File: src/rtl/router_pkg.sv
// router_pkg: shared packet layout, address map and state definitions for the router scheduler
package router_pkg;
  localparam int NREQ = 4;
  localparam int PKT_W = 43;
  localparam int CNT_HI = 42;
  localparam int CNT_LO = 40;
  localparam int ADDR_HI = 39;
  localparam int ADDR_LO = 24;
  localparam int PAY_HI = 23;
  localparam int PAY_LO = 0;
  localparam logic [15:0] ADDR_A = 16'h53A8;
  localparam logic [15:0] ADDR_B = 16'hAA99;
  localparam logic [15:0] ADDR_C = 16'h6894;
  localparam logic [15:0] ADDR_D = 16'hBC27;
  typedef enum logic [1:0] {CH_A, CH_B, CH_C, CH_D} chan_e;
  typedef enum logic [1:0] {S_IDLE, S_SEND, S_DROP} state_e;
  typedef struct packed {
    logic known;
    chan_e ch;
  } dec_t;
  function automatic dec_t decode_addr(input logic [15:0] a);
    dec_t d;
    d.known = 1'b1;
    d.ch = CH_A;
    case (a)
      ADDR_A: d.ch = CH_A;
      ADDR_B: d.ch = CH_B;
      ADDR_C: d.ch = CH_C;
      ADDR_D: d.ch = CH_D;
      default: d.known = 1'b0;
    endcase
    return d;
  endfunction
endpackage

File: src/rtl/router_scheduler_if.sv
// router_scheduler_if: ingress request bus and egress channel bus of the router scheduler
interface router_scheduler_if;
  import router_pkg::*;
  logic [NREQ-1:0] req_valid;
  logic [NREQ*PKT_W-1:0] req_data;
  logic [NREQ-1:0] req_ready;
  logic [PKT_W-1:0] out_data;
  logic [3:0] out_valid;
  logic [3:0] out_ready;
  logic busy;
  logic drop_pulse;
  logic [7:0] drop_cnt;
  logic [1:0] last_grant;
  modport slave (
    input req_valid, req_data, out_ready,
    output req_ready, out_data, out_valid, busy, drop_pulse, drop_cnt, last_grant
  );
  modport master (
    output req_valid, req_data, out_ready,
    input req_ready, out_data, out_valid, busy, drop_pulse, drop_cnt, last_grant
  );
endinterface

File: src/rtl/router_scheduler_rr_arbiter4.sv
// rr_arbiter4: combinational 4-way round-robin arbiter, searching upward from i_ptr+1 with wrap
module rr_arbiter4 (
  input  logic [3:0] i_req,
  input  logic [1:0] i_ptr,
  output logic [3:0] o_grant,
  output logic [1:0] o_idx
);
  logic [1:0] w_j;
  always_comb begin
    o_grant = 4'b0000;
    o_idx = 2'd0;
    w_j = 2'd0;
    // walk from the farthest candidate back so the nearest valid one wins
    for (int k = 3; k >= 0; k--) begin
      w_j = i_ptr + 2'd1 + 2'(k);
      if (i_req[w_j]) begin
        o_grant = 4'b0001 << w_j;
        o_idx = w_j;
      end
    end
  end
endmodule

File: src/rtl/router_scheduler.sv
// router_scheduler: grants one ingress packet at a time, replays it count times on its decoded
// channel under backpressure, and drops zero-count or unknown-address packets.
module router_scheduler (
  input  logic clk,
  input  logic rst,
  router_scheduler_if.slave bus
);
  import router_pkg::*;
  state_e r_state, w_state_nx;
  logic [PKT_W-1:0] r_pkt, w_pkt_nx, w_sel, r_out_data;
  logic [2:0] r_rem;
  chan_e r_ch, w_ch_nx;
  logic [1:0] r_last, w_idx;
  logic [7:0] r_drop_cnt;
  logic [3:0] r_out_valid, w_grant;
  logic r_busy, r_drop_pulse, w_xfer, w_fire;
  dec_t w_dec;
  rr_arbiter4 u_arb (
    .i_req(bus.req_valid),
    .i_ptr(r_last),
    .o_grant(w_grant),
    .o_idx(w_idx)
  );
  assign bus.req_ready = (rst && r_state == S_IDLE) ? w_grant : 4'b0000;
  assign bus.out_valid = r_out_valid;
  assign bus.out_data = r_out_data;
  assign bus.busy = r_busy;
  assign bus.drop_pulse = r_drop_pulse;
  assign bus.drop_cnt = r_drop_cnt;
  assign bus.last_grant = r_last;
  always_comb begin
    w_sel = bus.req_data[w_idx*PKT_W +: PKT_W];
    w_dec = decode_addr(w_sel[ADDR_HI:ADDR_LO]);
    w_xfer = |bus.req_ready;
    w_fire = r_state == S_SEND && bus.out_ready[r_ch];
    w_ch_nx = w_xfer ? w_dec.ch : r_ch;
    w_pkt_nx = w_xfer ? w_sel : r_pkt;
    w_state_nx = r_state == S_IDLE ? (w_xfer ? ((w_sel[CNT_HI:CNT_LO] == 3'd0 || !w_dec.known) ? S_DROP : S_SEND) : S_IDLE)
               : r_state == S_SEND ? ((w_fire && r_rem == 3'd1) ? S_IDLE : S_SEND)
               : S_IDLE;
  end
  always_ff @(posedge clk) begin
    if (!rst) begin
      r_state <= S_IDLE;
      r_pkt <= '0;
      r_rem <= 3'd0;
      r_ch <= CH_A;
      r_last <= 2'd3;
      r_drop_cnt <= 8'd0;
      r_out_valid <= 4'b0000;
      r_out_data <= '0;
      r_busy <= 1'b0;
      r_drop_pulse <= 1'b0;
    end else begin
      r_state <= w_state_nx;
      r_pkt <= w_pkt_nx;
      r_ch <= w_ch_nx;
      if (w_xfer) begin
        r_rem <= w_sel[CNT_HI:CNT_LO];
        r_last <= w_idx;
      end else if (w_fire) begin
        r_rem <= r_rem - 3'd1;
      end
      if (w_state_nx == S_DROP && r_drop_cnt != 8'hFF) r_drop_cnt <= r_drop_cnt + 8'd1;
      r_drop_pulse <= w_state_nx == S_DROP;
      r_busy <= w_state_nx != S_IDLE;
      r_out_valid <= w_state_nx == S_SEND ? 4'b0001 << w_ch_nx : 4'b0000;
      r_out_data <= w_state_nx == S_SEND ? w_pkt_nx : '0;
    end
  end
endmodule

File: src/flat_wrapper.sv
// flat-port wrapper written by rule: the top's interface ports become plain ports
module router_scheduler_flat import router_pkg::*;
  (clk, rst, bus_req_valid, bus_req_data, bus_out_ready, bus_req_ready, bus_out_data, bus_out_valid, bus_busy, bus_drop_pulse, bus_drop_cnt, bus_last_grant);
  router_scheduler_if bus_i ();
  input  logic clk;
  input  logic rst;
  input wire logic [$bits(bus_i.req_valid)-1:0] bus_req_valid;
  input wire logic [$bits(bus_i.req_data)-1:0] bus_req_data;
  input wire logic [$bits(bus_i.out_ready)-1:0] bus_out_ready;
  output wire logic [$bits(bus_i.req_ready)-1:0] bus_req_ready;
  output wire logic [$bits(bus_i.out_data)-1:0] bus_out_data;
  output wire logic [$bits(bus_i.out_valid)-1:0] bus_out_valid;
  output wire logic [$bits(bus_i.busy)-1:0] bus_busy;
  output wire logic [$bits(bus_i.drop_pulse)-1:0] bus_drop_pulse;
  output wire logic [$bits(bus_i.drop_cnt)-1:0] bus_drop_cnt;
  output wire logic [$bits(bus_i.last_grant)-1:0] bus_last_grant;
  assign bus_i.req_valid = bus_req_valid;
  assign bus_i.req_data = bus_req_data;
  assign bus_i.out_ready = bus_out_ready;
  assign bus_req_ready = bus_i.req_ready;
  assign bus_out_data = bus_i.out_data;
  assign bus_out_valid = bus_i.out_valid;
  assign bus_busy = bus_i.busy;
  assign bus_drop_pulse = bus_i.drop_pulse;
  assign bus_drop_cnt = bus_i.drop_cnt;
  assign bus_last_grant = bus_i.last_grant;
  router_scheduler u_core (.clk(clk), .rst(rst), .bus(bus_i));
endmodule
File: config.mk
export PLATFORM = ihp-sg13g2
export DESIGN_NAME = router_scheduler_flat
export DESIGN_NICKNAME = d
export VERILOG_FILES = /design/src/rtl/router_pkg.sv /design/src/rtl/router_scheduler_if.sv /design/src/rtl/router_scheduler_rr_arbiter4.sv /design/src/rtl/router_scheduler.sv /design/src/flat_wrapper.sv
export SDC_FILE = /design/constraint.sdc
export NUM_CORES = 1
export LEC_CHECK = 0
export ABC_AREA = 1
export BUFFER_PORTS_ARGS = -buffer_cell sg13g2_buf_4
export CORE_MARGIN = 20
export CORE_UTILIZATION = 45
export CTS_BUF_LIST = sg13g2_buf_16
export CTS_CLUSTER_SIZE = 8
export DETAILED_ROUTE_END_ITERATION = 12
export HOLD_SLACK_MARGIN = 0.05
export PLACE_DENSITY = 0.72
export RECOVER_POWER = 25
export SYNTH_ARGS = -nofsm -noshare
export SYNTH_HDL_FRONTEND = slang
export SYNTH_SLANG_ARGS = --single-unit
File: constraint.sdc
create_clock -name clk -period 2.98 [get_ports clk]
set_input_delay 0.149 -clock clk [delete_from_list [all_inputs] [get_ports clk]]
set_output_delay 0.149 -clock clk [all_outputs]
set_load 0.05 [all_outputs]
==> impl_results.md, run 1 <==
- Peak VDD IR: 7880 µV
- Yosys warns: 1
- Worst slew pin tran: 300 ps
- Post-DRT Antenna Nets: 0
- Top Ports: 245
- FP Rows: 43
- Post-Place Setup Slack: 106 ps
- Area delta synth->final: 36.3%
- Mapped cell area: about 12000 µm²
- Root Buffer: buf_16
- Largest net degree at the start of global routing: 17
- Share of cells above drive strength 1: about a quarter
- Clock sinks: 108
- Grt total ovfl: 0
- Gr usage total: roughly a tenth
- Leak Pwr: 742 nW
- PortBufs: 244
- Clk slew on worst S/H paths: 30 ps
- Core area: 27000 µm²
- H-tree level count: 4
- TAP cells: 0
- Die height: 206 µm
- Critical Path End Type: register
- Post-CTS Hold Fix Bufs: 0
- Setup ws final: 269 ps
- Post-detail-place hpwl: 26400 µm
- Run status: finished with violations
- Crit path required time: 3080 ps
- # diodes: 0
- Die ar.: approximately 43000 µm²
- Setup clock skew after layout: 14.1 ps
- Type of origin of the critical path: register
- Max-Cap Viols: 0
- Placed cell count: between 1000 and 1500
- Slew Viols, Final: 0
- First-pass detailed-route iteration total: 4
- Crit path DAT: around 2800 ps
- Top delay family on crit path: simple AND/OR/NAND/NOR gates
- Hold Vio Cnt, Final: 0
- Final hold slack: 123 ps
- Tmin final: 2710 ps
- CP max stage cell: dfrbpq_2
- Slowest stage delay, CP: 240 ps
- Number of global-route vias before repair: 6728
- Avg Inst Size Synth: 14.8 µm²
- Final nets: 1427
- CTS Buf Count: 17
- Reg area: 5290 µm²
- Sequential element share of the synthesized area: 42.5%
- Syn Inst Count: approximately 840
- Max-fanout violation count: 1
- Pwr/cell area: between 400 and 500 nW/µm²
- Multi-input logic area: 5870 µm²
- First-pass GRT wire length: 46600 µm
- Final weighted congestion in routability-driven placement: around 0.56
- WS Path Type: register to register
- DR vias: 6505
- Max Clk Rate: 369 MHz
- Post-route insts no fill: 1247
- Failing checks: max-fanout violations
- Period Utilization, post-route: 91.0%
- Post-Route WL: about 30000 µm
- FF+latch count, synth: approximately 110
- Filler instances: 1459
- Wirelength per Cell: 24.7 µm
- CTS tree: done
- Initial Util: 46.1%
- Worst min path class: primary input to register
- Clock network latency to the later pin of the worst-skew pair: about 220 ps
- Die width: 206 µm
- Crit path max fanout: 8
- Count of cell types in the netlist: 33
- Drt first-iter violations: 418
- Final Util: 62.8%
- DRC viols: 0
- Max-slew headroom: 88.0%
- CP Buf/Inv Count: 7
- Initial antenna violation count: 0
- Final setup viols: 0
- Vias per Instance: ~5.2
- CTS max path bufs: 2
per-layer routing:
metal	global-route usage, %	wire length, µm
Metal2	25.9	17400
Metal3	14.4	12800
Metal4	0	668
Metal5	0	0
synth_stat cells, drive strengths merged:
cell type | instances | share of area (%)
a21oi | 48 | 3.6
nor2 | 74 | 5.0
nor2b | 31 | 3.0
and2 | 27 | 2.0
nor4 | 1 | 0.088
nor3 | 8 | 0.58
xor2 | 2 | 0.23
a22oi | 14 | 1.2
nand4 | 7 | 0.61
a21o | 5 | 0.51
nand2b | 40 | 2.9
xnor2 | 6 | 0.70
a221oi | 3 | 0.35
mux2 | 24 | 3.5
nand3 | 78 | 5.7
dfrbpq | 108 | 43
nand3b | 4 | 0.41
buf | 56 | 8.0
nand2 | 205 | 13
inv | 42 | 2.2
tiehi | 1 | 0.058
o21ai | 57 | 4.2
timing repair:
| item | 4_1_cts | 5_1_grt |
|---|---|---|
| setup buffers | 0 | 3 |
| gates resized for setup | 0 | 7 |
| setup endpoints to repair | 0 | 50 |
where the power goes:
group	switching, W	internal [W]	total [W]
clock	0.000409	0.000827	0.00124
combinational	0.00238	0.00169	0.00407
sequential	0.0000899	0.00244	0.00253
cell usage in the layout, fill, tap and decap left out, drive strengths merged:
| master | synthesis | routed |
|---|---|---|
| nor4 | 1 | 1 |
| nand3 | 78 | 78 |
| o21ai | 57 | 57 |
| and2 | 27 | 27 |
| tiehi | 1 | 108 |
| nand4 | 7 | 7 |
| a22oi | 14 | 14 |
| mux2 | 24 | 24 |
| xor2 | 2 | 2 |
| buf | 56 | 351 |
| nor2 | 74 | 74 |
| inv | 42 | 46 |
| a21o | 5 | 5 |
| dfrbpq | 108 | 108 |
| nor3 | 8 | 8 |
| nand2b | 40 | 40 |
| a21oi | 48 | 48 |
| xnor2 | 6 | 6 |
| nand3b | 4 | 4 |
| a221oi | 3 | 3 |
| nor2b | 31 | 31 |
| nand2 | 205 | 205 |
kinds of logic after synthesis:
group / synth area share (%)
AND/OR/NAND/NOR: 32.9
AO/OA/AOI/OAI: 9.83
flip-flops: 42.5
buffers and inverters: 10.2
multiplexers: 3.50
XOR/XNOR: 0.934
other: 0.0584
registers in the layout (all words and copies together) (netlist names):
name	cells
u_core.bus.out_data	43
u_core.r_pkt	43
u_core.bus.drop_cnt	8
u_core.bus.out_valid	4
u_core.r_rem	3
u_core.bus.last_grant	2
u_core.r_ch	2
u_core.bus.busy	1
u_core.bus.drop_pulse	1
u_core.r_state	1
worst register-to-register path: cells and delay by family (launching register included):
kind            cells  stage delay (ps)
compound gates      2              190
buf+inv             7              850
flops               1              240
simple gates       18             1330
worst paths after layout:
| check | from | to | slack [ps] | cells past startpoint |
|---|---|---|---|---|
| max | u_core.bus.last_grant[0] | u_core.bus.out_data[30] | 270 | 27 |
| min | rst | u_core.r_pkt[1] | 120 | 2 |
| max reg2reg | u_core.bus.last_grant[0] | u_core.bus.out_data[30] | 270 | 27 |
| min reg2reg | u_core.bus.drop_cnt[7] | u_core.bus.drop_cnt[7] | 300 | 2 |
final cells by class:
type                    count  area share, %
multi-input cells         634           34.6
flip-flops and latches    108           31.2
repair buffers            334           23.2
tie cells                 108           4.63
clock buffers              17           4.55
inverters                  42           1.65
clock inverters             4          0.128
stage by stage:
stage                     TNS, ps  power [W]  instance area (µm²)
final                           0    0.00783                16900
after floorplan                 0    0.00587                13200
after global placement          0    0.00655                16400
after CTS                       0    0.00787                17200
after global routing        -6.15    0.00840                16900
after detailed placement        0    0.00660                16400
No activity file was read; power rests on OpenSTA's default activity.
==> inputs of run 2 (changes only) <==
CORE_MARGIN = 25   (was 20)
PLACE_DENSITY = not set   (was 0.72)
PLACE_DENSITY_LB_ADDON = 0.15   (was not set)
==> run 2 against run 1 <==
Compared with the run above:
- the flow still finishes with violations (max-fanout violations)
- worst setup slack better by 2.8 ps
- clock-buffer cell count unchanged
- clock power about the same
- cell count up 0.16%
- highest routed layer is now Metal5
- clock skew down 9.2 ps
- critical endpoint is now u_core.bus.out_data[4]
- sequential power about the same
- cell area up 0.13%
- sequential cell count unchanged
- global-route usage down 0.74 points
- largest cell class unchanged
- worst hold slack worse by 23 ps
- maximum frequency up 0.10%
- utilization up 0.26 points
==> impl_results.md, run 2 (same netlist as run 1, synthesis figures left out) <==
- Die height: 216 µm (+4.8%)
- Multi-input logic area: 5870 µm² (unchanged)
- First-pass GRT wire length: 47900 µm (+2.7%)
- Peak VDD IR: 10000 µV (+27%)
- Post-Place Setup Slack: 96.6 ps (-9.30 ps)
- Max-Cap Viols: 0 (unchanged)
- CTS max path bufs: 2 (unchanged)
- Top Ports: 245 (unchanged)
- Post-CTS Hold Fix Bufs: 0 (unchanged)
- Final setup viols: 0 (unchanged)
- Clock sinks: 108 (unchanged)
- Vias per Instance: 5.25 (+0.64%)
- Initial Util: 46.2% (+0.13 points)
- PnR Total Power: 0.00784 W (+0.13%)
- H-tree level count: 4 (unchanged)
- RSZ-0062 raised after global routing: false
- Failing checks: max-fanout violations
- Design area: 17000 µm² (+0.13%)
- R2r worst-path depth: 27 (unchanged)
- First-pass detailed-route iteration total: 5 (+1)
- Final weighted congestion in routability-driven placement: 0.560 (+0.59%)
- Core area: 26900 µm² (-0.29%)
- Share of cells above drive strength 1: 25.1% (-0.20 points)
- Gr usage total: 9.02% (-0.74 points)
- Most frequent cells in the layout: buf_4, nand2_1, buf_1
- Post-DRT Antenna Nets: 0 (unchanged)
- Die width: 216 µm (+4.8%)
- Max-fanout violation count: 1 (unchanged)
- Crit path max fanout: 8 (unchanged)
- Die ar.: 46800 µm² (+9.9%)
- Hold EP: u_core.r_pkt[1]
- DRC viols: 0 (unchanged)
- DR vias: 6557 (+0.80%)
- Type of origin of the critical path: register
- Leak Pwr: 721 nW (-2.8%)
- FP Rows: 43 (unchanged)
- Filler instances: 1527 (+4.7%)
- Period Utilization, post-route: 90.9% (-0.093 points)
- Hold_sp: rst
- Hold Vio Cnt, Final: 0 (unchanged)
- TAP cells: 0 (unchanged)
- Setup clock skew after layout: 4.94 ps (-9.21 ps)
- Run status: finished with violations
- Clock network latency to the later pin of the worst-skew pair: 220 ps (about the same)
- Worst min path class: primary input to register
- Pwr/cell area: 462 nW/µm² (about the same)
- Post-DP Area: 16400 µm² (about the same)
- Slew Viols, Final: 0 (unchanged)
- Worst r2r src: u_core.bus.last_grant[1]
- Max Clk Rate: 369 MHz (+0.10%)
- Hold Path Stages: 2 (unchanged)
- CTS Buf Count: 17 (unchanged)
- WS Path Type: register to register
- Reg2reg setup slack: 270 ps (about the same)
- Clk slew on worst S/H paths: 30 ps (about the same)
- Post-Route WL: 31800 µm (+3.1%)
- Setup tns final: 0 ps (unchanged)
- Worst slew pin tran: 281 ps (-19.0 ps)
- R2r endpoint: u_core.bus.out_data[4]
- Post-detail-place hpwl: 27400 µm (+3.8%)
- Commonest non-fill, non-tap cell in the layout: buf_4
- Wirelength per Cell: 25.5 µm (+3.0%)
- Max-slew headroom: 88.8% (+0.76 points)
- Final nets: 1429 (+0.14%)
- PortBufs: 244 (unchanged)
- Setup ws final: 272 ps (+2.76 ps)
- Area delta synth->final: 36.4%
- # diodes: 0 (unchanged)
- CTS tree: done
- Critical Path End Type: register
- Largest net degree at the start of global routing: 17 (unchanged)
- Crit path required time: 3070 ps (about the same)
- Initial antenna violation count: 0 (unchanged)
- Grt total ovfl: 0 (unchanged)
- Reg area: 5290 µm² (unchanged)
- Crit path DAT: 2800 ps (-20 ps)
- Tmin final: 2710 ps (-2.76 ps)
- Drt first-iter violations: 367 (-12%)
- Number of global-route vias before repair: 6828 (+1.5%)
- Root Buffer: buf_16
==> run 2: cell count changes in the layout (fill, tap and decap cells not counted) <==
cell | before | now
buf_8 | 0 | 1
inv_4 | 2 | 1
inv_2 | 1 | 2
buf_1 | 118 | 122
buf_2 | 12 | 9
==> run 2: per-layer routing <==
metal   wire length, µm  GRT usage (%)  vias to the layer above  share of wire (%)
Metal5                6              0                        -              0.019
Metal1                -              -                     3527                  -
Metal2            17700           23.0                     2900                 56
Metal4              696              0                        2                2.2
Metal3            13400           14.0                      128                 42
==> run 2: area by class of cell <==
| cell class | count | area share, % |
|---|---|---|
| Tie cell | 108 | 4.62 |
| Sequential cell | 108 | 31.2 |
| Clock inverter | 4 | 0.128 |
| Multi-Input combinational cell | 634 | 34.6 |
| Timing Repair Buffer | 336 | 23.3 |
| Clock buffer | 17 | 4.54 |
| Inverter | 42 | 1.63 |
==> run 2: worst max path at each step <==
| stage | from | endpoint | slack [ps] | depth (start not counted) |
|---|---|---|---|---|
| after floorplan | u_core.bus.last_grant[0] | u_core.bus.drop_cnt[5] | 460 | 18 |
| after global placement | u_core.bus.last_grant[0] | u_core.bus.out_data[5] | 260 | 25 |
| after detailed placement | u_core.bus.last_grant[0] | u_core.bus.out_data[6] | 100 | 27 |
| after CTS | u_core.bus.last_grant[0] | u_core.bus.out_data[6] | 80 | 27 |
| after global routing | u_core.bus.last_grant[0] | u_core.bus.out_data[32] | 20 | 27 |
| final | u_core.bus.last_grant[1] | u_core.bus.out_data[4] | 270 | 27 |
==> run 2: worst max-delay path: stages, from the launching register on <==
cell and delay, ps:
dfrbpq_1 230, inv_2 120, nor2_2 50, nand2_1 50, nand2_1 100, a21oi_2 110, inv_1 110, a21oi_2 80
nand2_2 110, nand2_2 110, buf_8 100, buf_1 110, nand2b_1 80, nand3_1 50, nand2_2 100, inv_1 90
nand2_1 70, nor2_1 70, nand2_1 70, nor2_1 110, nor2_1 60, nand2_2 40, nand2_2 60, nand2_2 40
nand2_2 100, buf_4 140, buf_1 150, nor2b_2 60
==> run 2: what timing repair did <==
item,CTS,global route
setup endpoints to repair,0,49
setup buffers,0,9
resized for setup,0,4
==> run 2: power by group <==
part	switching, W	internal (W)
combinational	0.00237	0.00172
clock	0.000404	0.000827
sequential	0.0000901	0.00244
total	0.00286	0.00498
==> run 2: stage by stage <==
step	cells	util (%)	hold WS [ps]
floorplan	948	-	345
global placement	1219	61.0	297
detailed placement	1219	61.0	299
CTS	1240	63.9	75.2
global route	1249	63.0	66.9
finish	1249	63.0	101
==> inputs of run 3 (changes only) <==
CELL_PAD_IN_SITES_DETAIL_PLACEMENT = 0   (was not set)
CELL_PAD_IN_SITES_GLOBAL_PLACEMENT = 2   (was not set)
CORE_UTILIZATION = 32   (was 45)
==> run 3 against run 2 <==
Compared with the run above:
- the run still ends with max-fanout violations unresolved
- clock power hardly changed
- via count fell by 1.6%
- global-route usage shrank 1.5 points
- total power is 0.90% higher
- worst hold slack gained 28 ps
- cell area shrank 0.21%
- critical path depth did not move
- sequential share of layout area rose by 0.078 points
- routed wire length up 9.0%
==> impl_results.md, run 3 (same netlist as run 1, synthesis figures left out) <==
- Final nets: 1421 (-0.56%)
- Final weighted congestion in routability-driven placement: 0.548 (-2.1%)
- Post-DRT Antenna Nets: 0 (unchanged)
- Setup clock skew after layout: 7.10 ps (+2.17 ps)
- CTS max path bufs: 2 (unchanged)
- Share of cells above drive strength 1: 25.9% (+0.89 points)
- Hold Vio Cnt, Final: 0 (unchanged)
- Wirelength per Cell: 27.9 µm (+9.7%)
- Worst r2r src: u_core.bus.last_grant[0]
- Die ar.: 61100 µm² (+31%)
- RSZ-0062 raised after global routing: true
- Post-Place Setup Slack: 39.9 ps (-56.8 ps)
- DRC viols: 0 (unchanged)
- Clk slew on worst S/H paths: 30 ps (about the same)
- Period Utilization, post-route: 89.9% (-0.98 points)
- FP Rows: 51 (+19%)
- Core area: 37800 µm² (+41%)
- Slew Viols, Final: 0 (unchanged)
- Worst slew pin tran: 287 ps (+6.17 ps)
- Crit path required time: 3070 ps (about the same)
- Reg2reg setup slack: 300 ps (+30 ps)
- Gr usage total: 7.48% (-1.5 points)
- Crit path DAT: 2770 ps (-30 ps)
- Clock sinks: 108 (unchanged)
- Final setup viols: 0 (unchanged)
- H-tree level count: 4 (unchanged)
- R2r endpoint: u_core.bus.out_data[6]
- CTS Buf Count: 17 (unchanged)
- DR vias: 6455 (-1.6%)
- Type of origin of the critical path: register
- Register share of total power: 31.9% (-0.3 points)
- Critical Path End Type: register
- Cell-internal power: 0.00498 W (about the same)
- Initial Util: 32.9% (-13 points)
- Hold Path Stages: 2 (unchanged)
- First-pass detailed-route iteration total: 4 (-1)
- Crit path max fanout: 8 (unchanged)
- Area delta synth->final: 36.2%
- Commonest non-fill, non-tap cell in the layout: buf_4
- Comb pwr share: 52.2% (about the same)
- Setup ws final: 301 ps (+29.3 ps)
- Clock network latency to the later pin of the worst-skew pair: 220 ps (about the same)
- Die width: 247 µm (+14%)
- Post-DP Area: 16400 µm² (about the same)
- Most frequent cells in the layout: buf_4, nand2_1, tiehi
- Top Ports: 245 (unchanged)
- Initial antenna violation count: 0 (unchanged)
- P_sw: 0.00293 W (+2.4%)
- # diodes: 0 (unchanged)
- Largest net degree at the start of global routing: 17 (unchanged)
- First-pass GRT wire length: 51000 µm (+6.5%)
- PnR Total Power: 0.00791 W (+0.90%)
- Hold EP: u_core.r_pkt[2]
- Peak VDD IR: 12300 µV (+23%)
- Setup tns final: 0 ps (unchanged)
- R2r worst-path depth: 27 (unchanged)
- Max-fanout violation count: 1 (unchanged)
- Post-detail-place hpwl: 29900 µm (+9.1%)
- PortBufs: 244 (unchanged)
- Sw Share: 37.0% (+0.55 points)
- Tmin final: 2680 ps (-29.3 ps)
- Hold_sp: rst
- Vias per Instance: 5.20 (-0.92%)
- Pwr/cell area: 467 nW/µm² (+1.1%)
- Run status: finished with violations
- Drt first-iter violations: 312 (-15%)
- Number of global-route vias before repair: 7076 (+3.6%)
- Die height: 247 µm (+14%)
- Max-Cap Viols: 0 (unchanged)
- Clock power share: 15.9% (+0.2 points)
- TAP cells: 0 (unchanged)
- Final Util: 44.7% (-18 points)
- Grt total ovfl: 0 (unchanged)
- Max-slew headroom: 88.5% (-0.25 points)
- CTS tree: done
- Root Buffer: buf_16
- Worst min path class: primary input to register
- Post-Route WL: 34700 µm (+9.0%)
- Leak Pwr: 1410 nW (+95%)
- Post-CTS Hold Fix Bufs: 0 (unchanged)
- WS Path Type: register to register
- Design area: 16900 µm² (-0.21%)
- Failing checks: max-fanout violations
- Max Clk Rate: 373 MHz (+1.1%)
-- run 3: per-stage QoR --
step                instances  hold slack, ps
floorplan                 948             345
global placement         1219             294
detailed placement       1219             296
CTS                      1240             111
global route             1241             112
finish                   1241             129
-- run 3: area by class of cell --
type | instances | area [µm²]
inverters | 42 | 276
fillers | 2380 | 20900
flip-flops and latches | 108 | 5290
tie cells | 108 | 784
clock inverters | 4 | 21.8
multi-input cells | 634 | 5870
repair buffers | 328 | 3910
clock buffers | 17 | 771
-- run 3: routing by layer --
| metal | global-route usage (%) | share of wire [%] | up-vias | wire length (µm) |
|---|---|---|---|---|
| Metal1 | - | - | 3512 | - |
| Metal2 | 17.5 | 52 | 2886 | 18000 |
| Metal3 | 12.9 | 47 | 55 | 16300 |
| Metal4 | 0 | 1.0 | 2 | 348 |
| Metal5 | 0 | 0.020 | - | 7 |
-- run 3: critical path, stage by stage, from the launching register on --
cell and delay [ps]:
dfrbpq_2 230, buf_2 150, nor2_2 60, nand2_1 50, nand2_1 100, a21oi_2 120, inv_1 90, a21oi_2 80
nand2_2 80, nand2_2 90, buf_2 140, buf_2 130, nand2_1 90, nand2_1 50, nand2_1 50, nand2_1 50
nand2_1 50, nor2_1 80, nand2_1 70, nor2_1 90, nor2_1 70, nand2_2 40, nand2_2 120, nand2_2 60
nand2_2 60, buf_2 130, buf_2 150, nor2b_2 60
-- run 3: repair_timing --
| action | 4_1_cts | 5_1_grt |
|---|---|---|
| setup buffers | 0 | 1 |
| hold endpoints to repair | 0 | 0 |
| gates resized for setup | 0 | 12 |
| endpoints found under the setup margin | 0 | 51 |
-- run 3: worst max path at each step --
stage	from	end	slack, ps	cells after the start
after floorplan	u_core.bus.last_grant[0]	u_core.bus.drop_cnt[5]	460	18
after global placement	u_core.bus.last_grant[0]	u_core.bus.out_data[12]	50	25
after detailed placement	u_core.bus.last_grant[0]	u_core.bus.out_data[14]	40	25
after CTS	u_core.bus.last_grant[0]	u_core.bus.out_data[14]	40	25
after global routing	u_core.bus.last_grant[0]	u_core.bus.out_data[12]	-1	27
final	u_core.bus.last_grant[0]	u_core.bus.out_data[6]	300	27
-- run 3: power groups by stage --
stage / clock network (W) / logic (W) / registers [W]
detailed placement: 0 / 0.00418 / 0.00255
global route: 0.00134 / 0.00465 / 0.00255
CTS: 0.00129 / 0.00420 / 0.00253
global placement: 0 / 0.00420 / 0.00254
floorplan: 0 / 0.00329 / 0.00258
finish: 0.00126 / 0.00413 / 0.00253
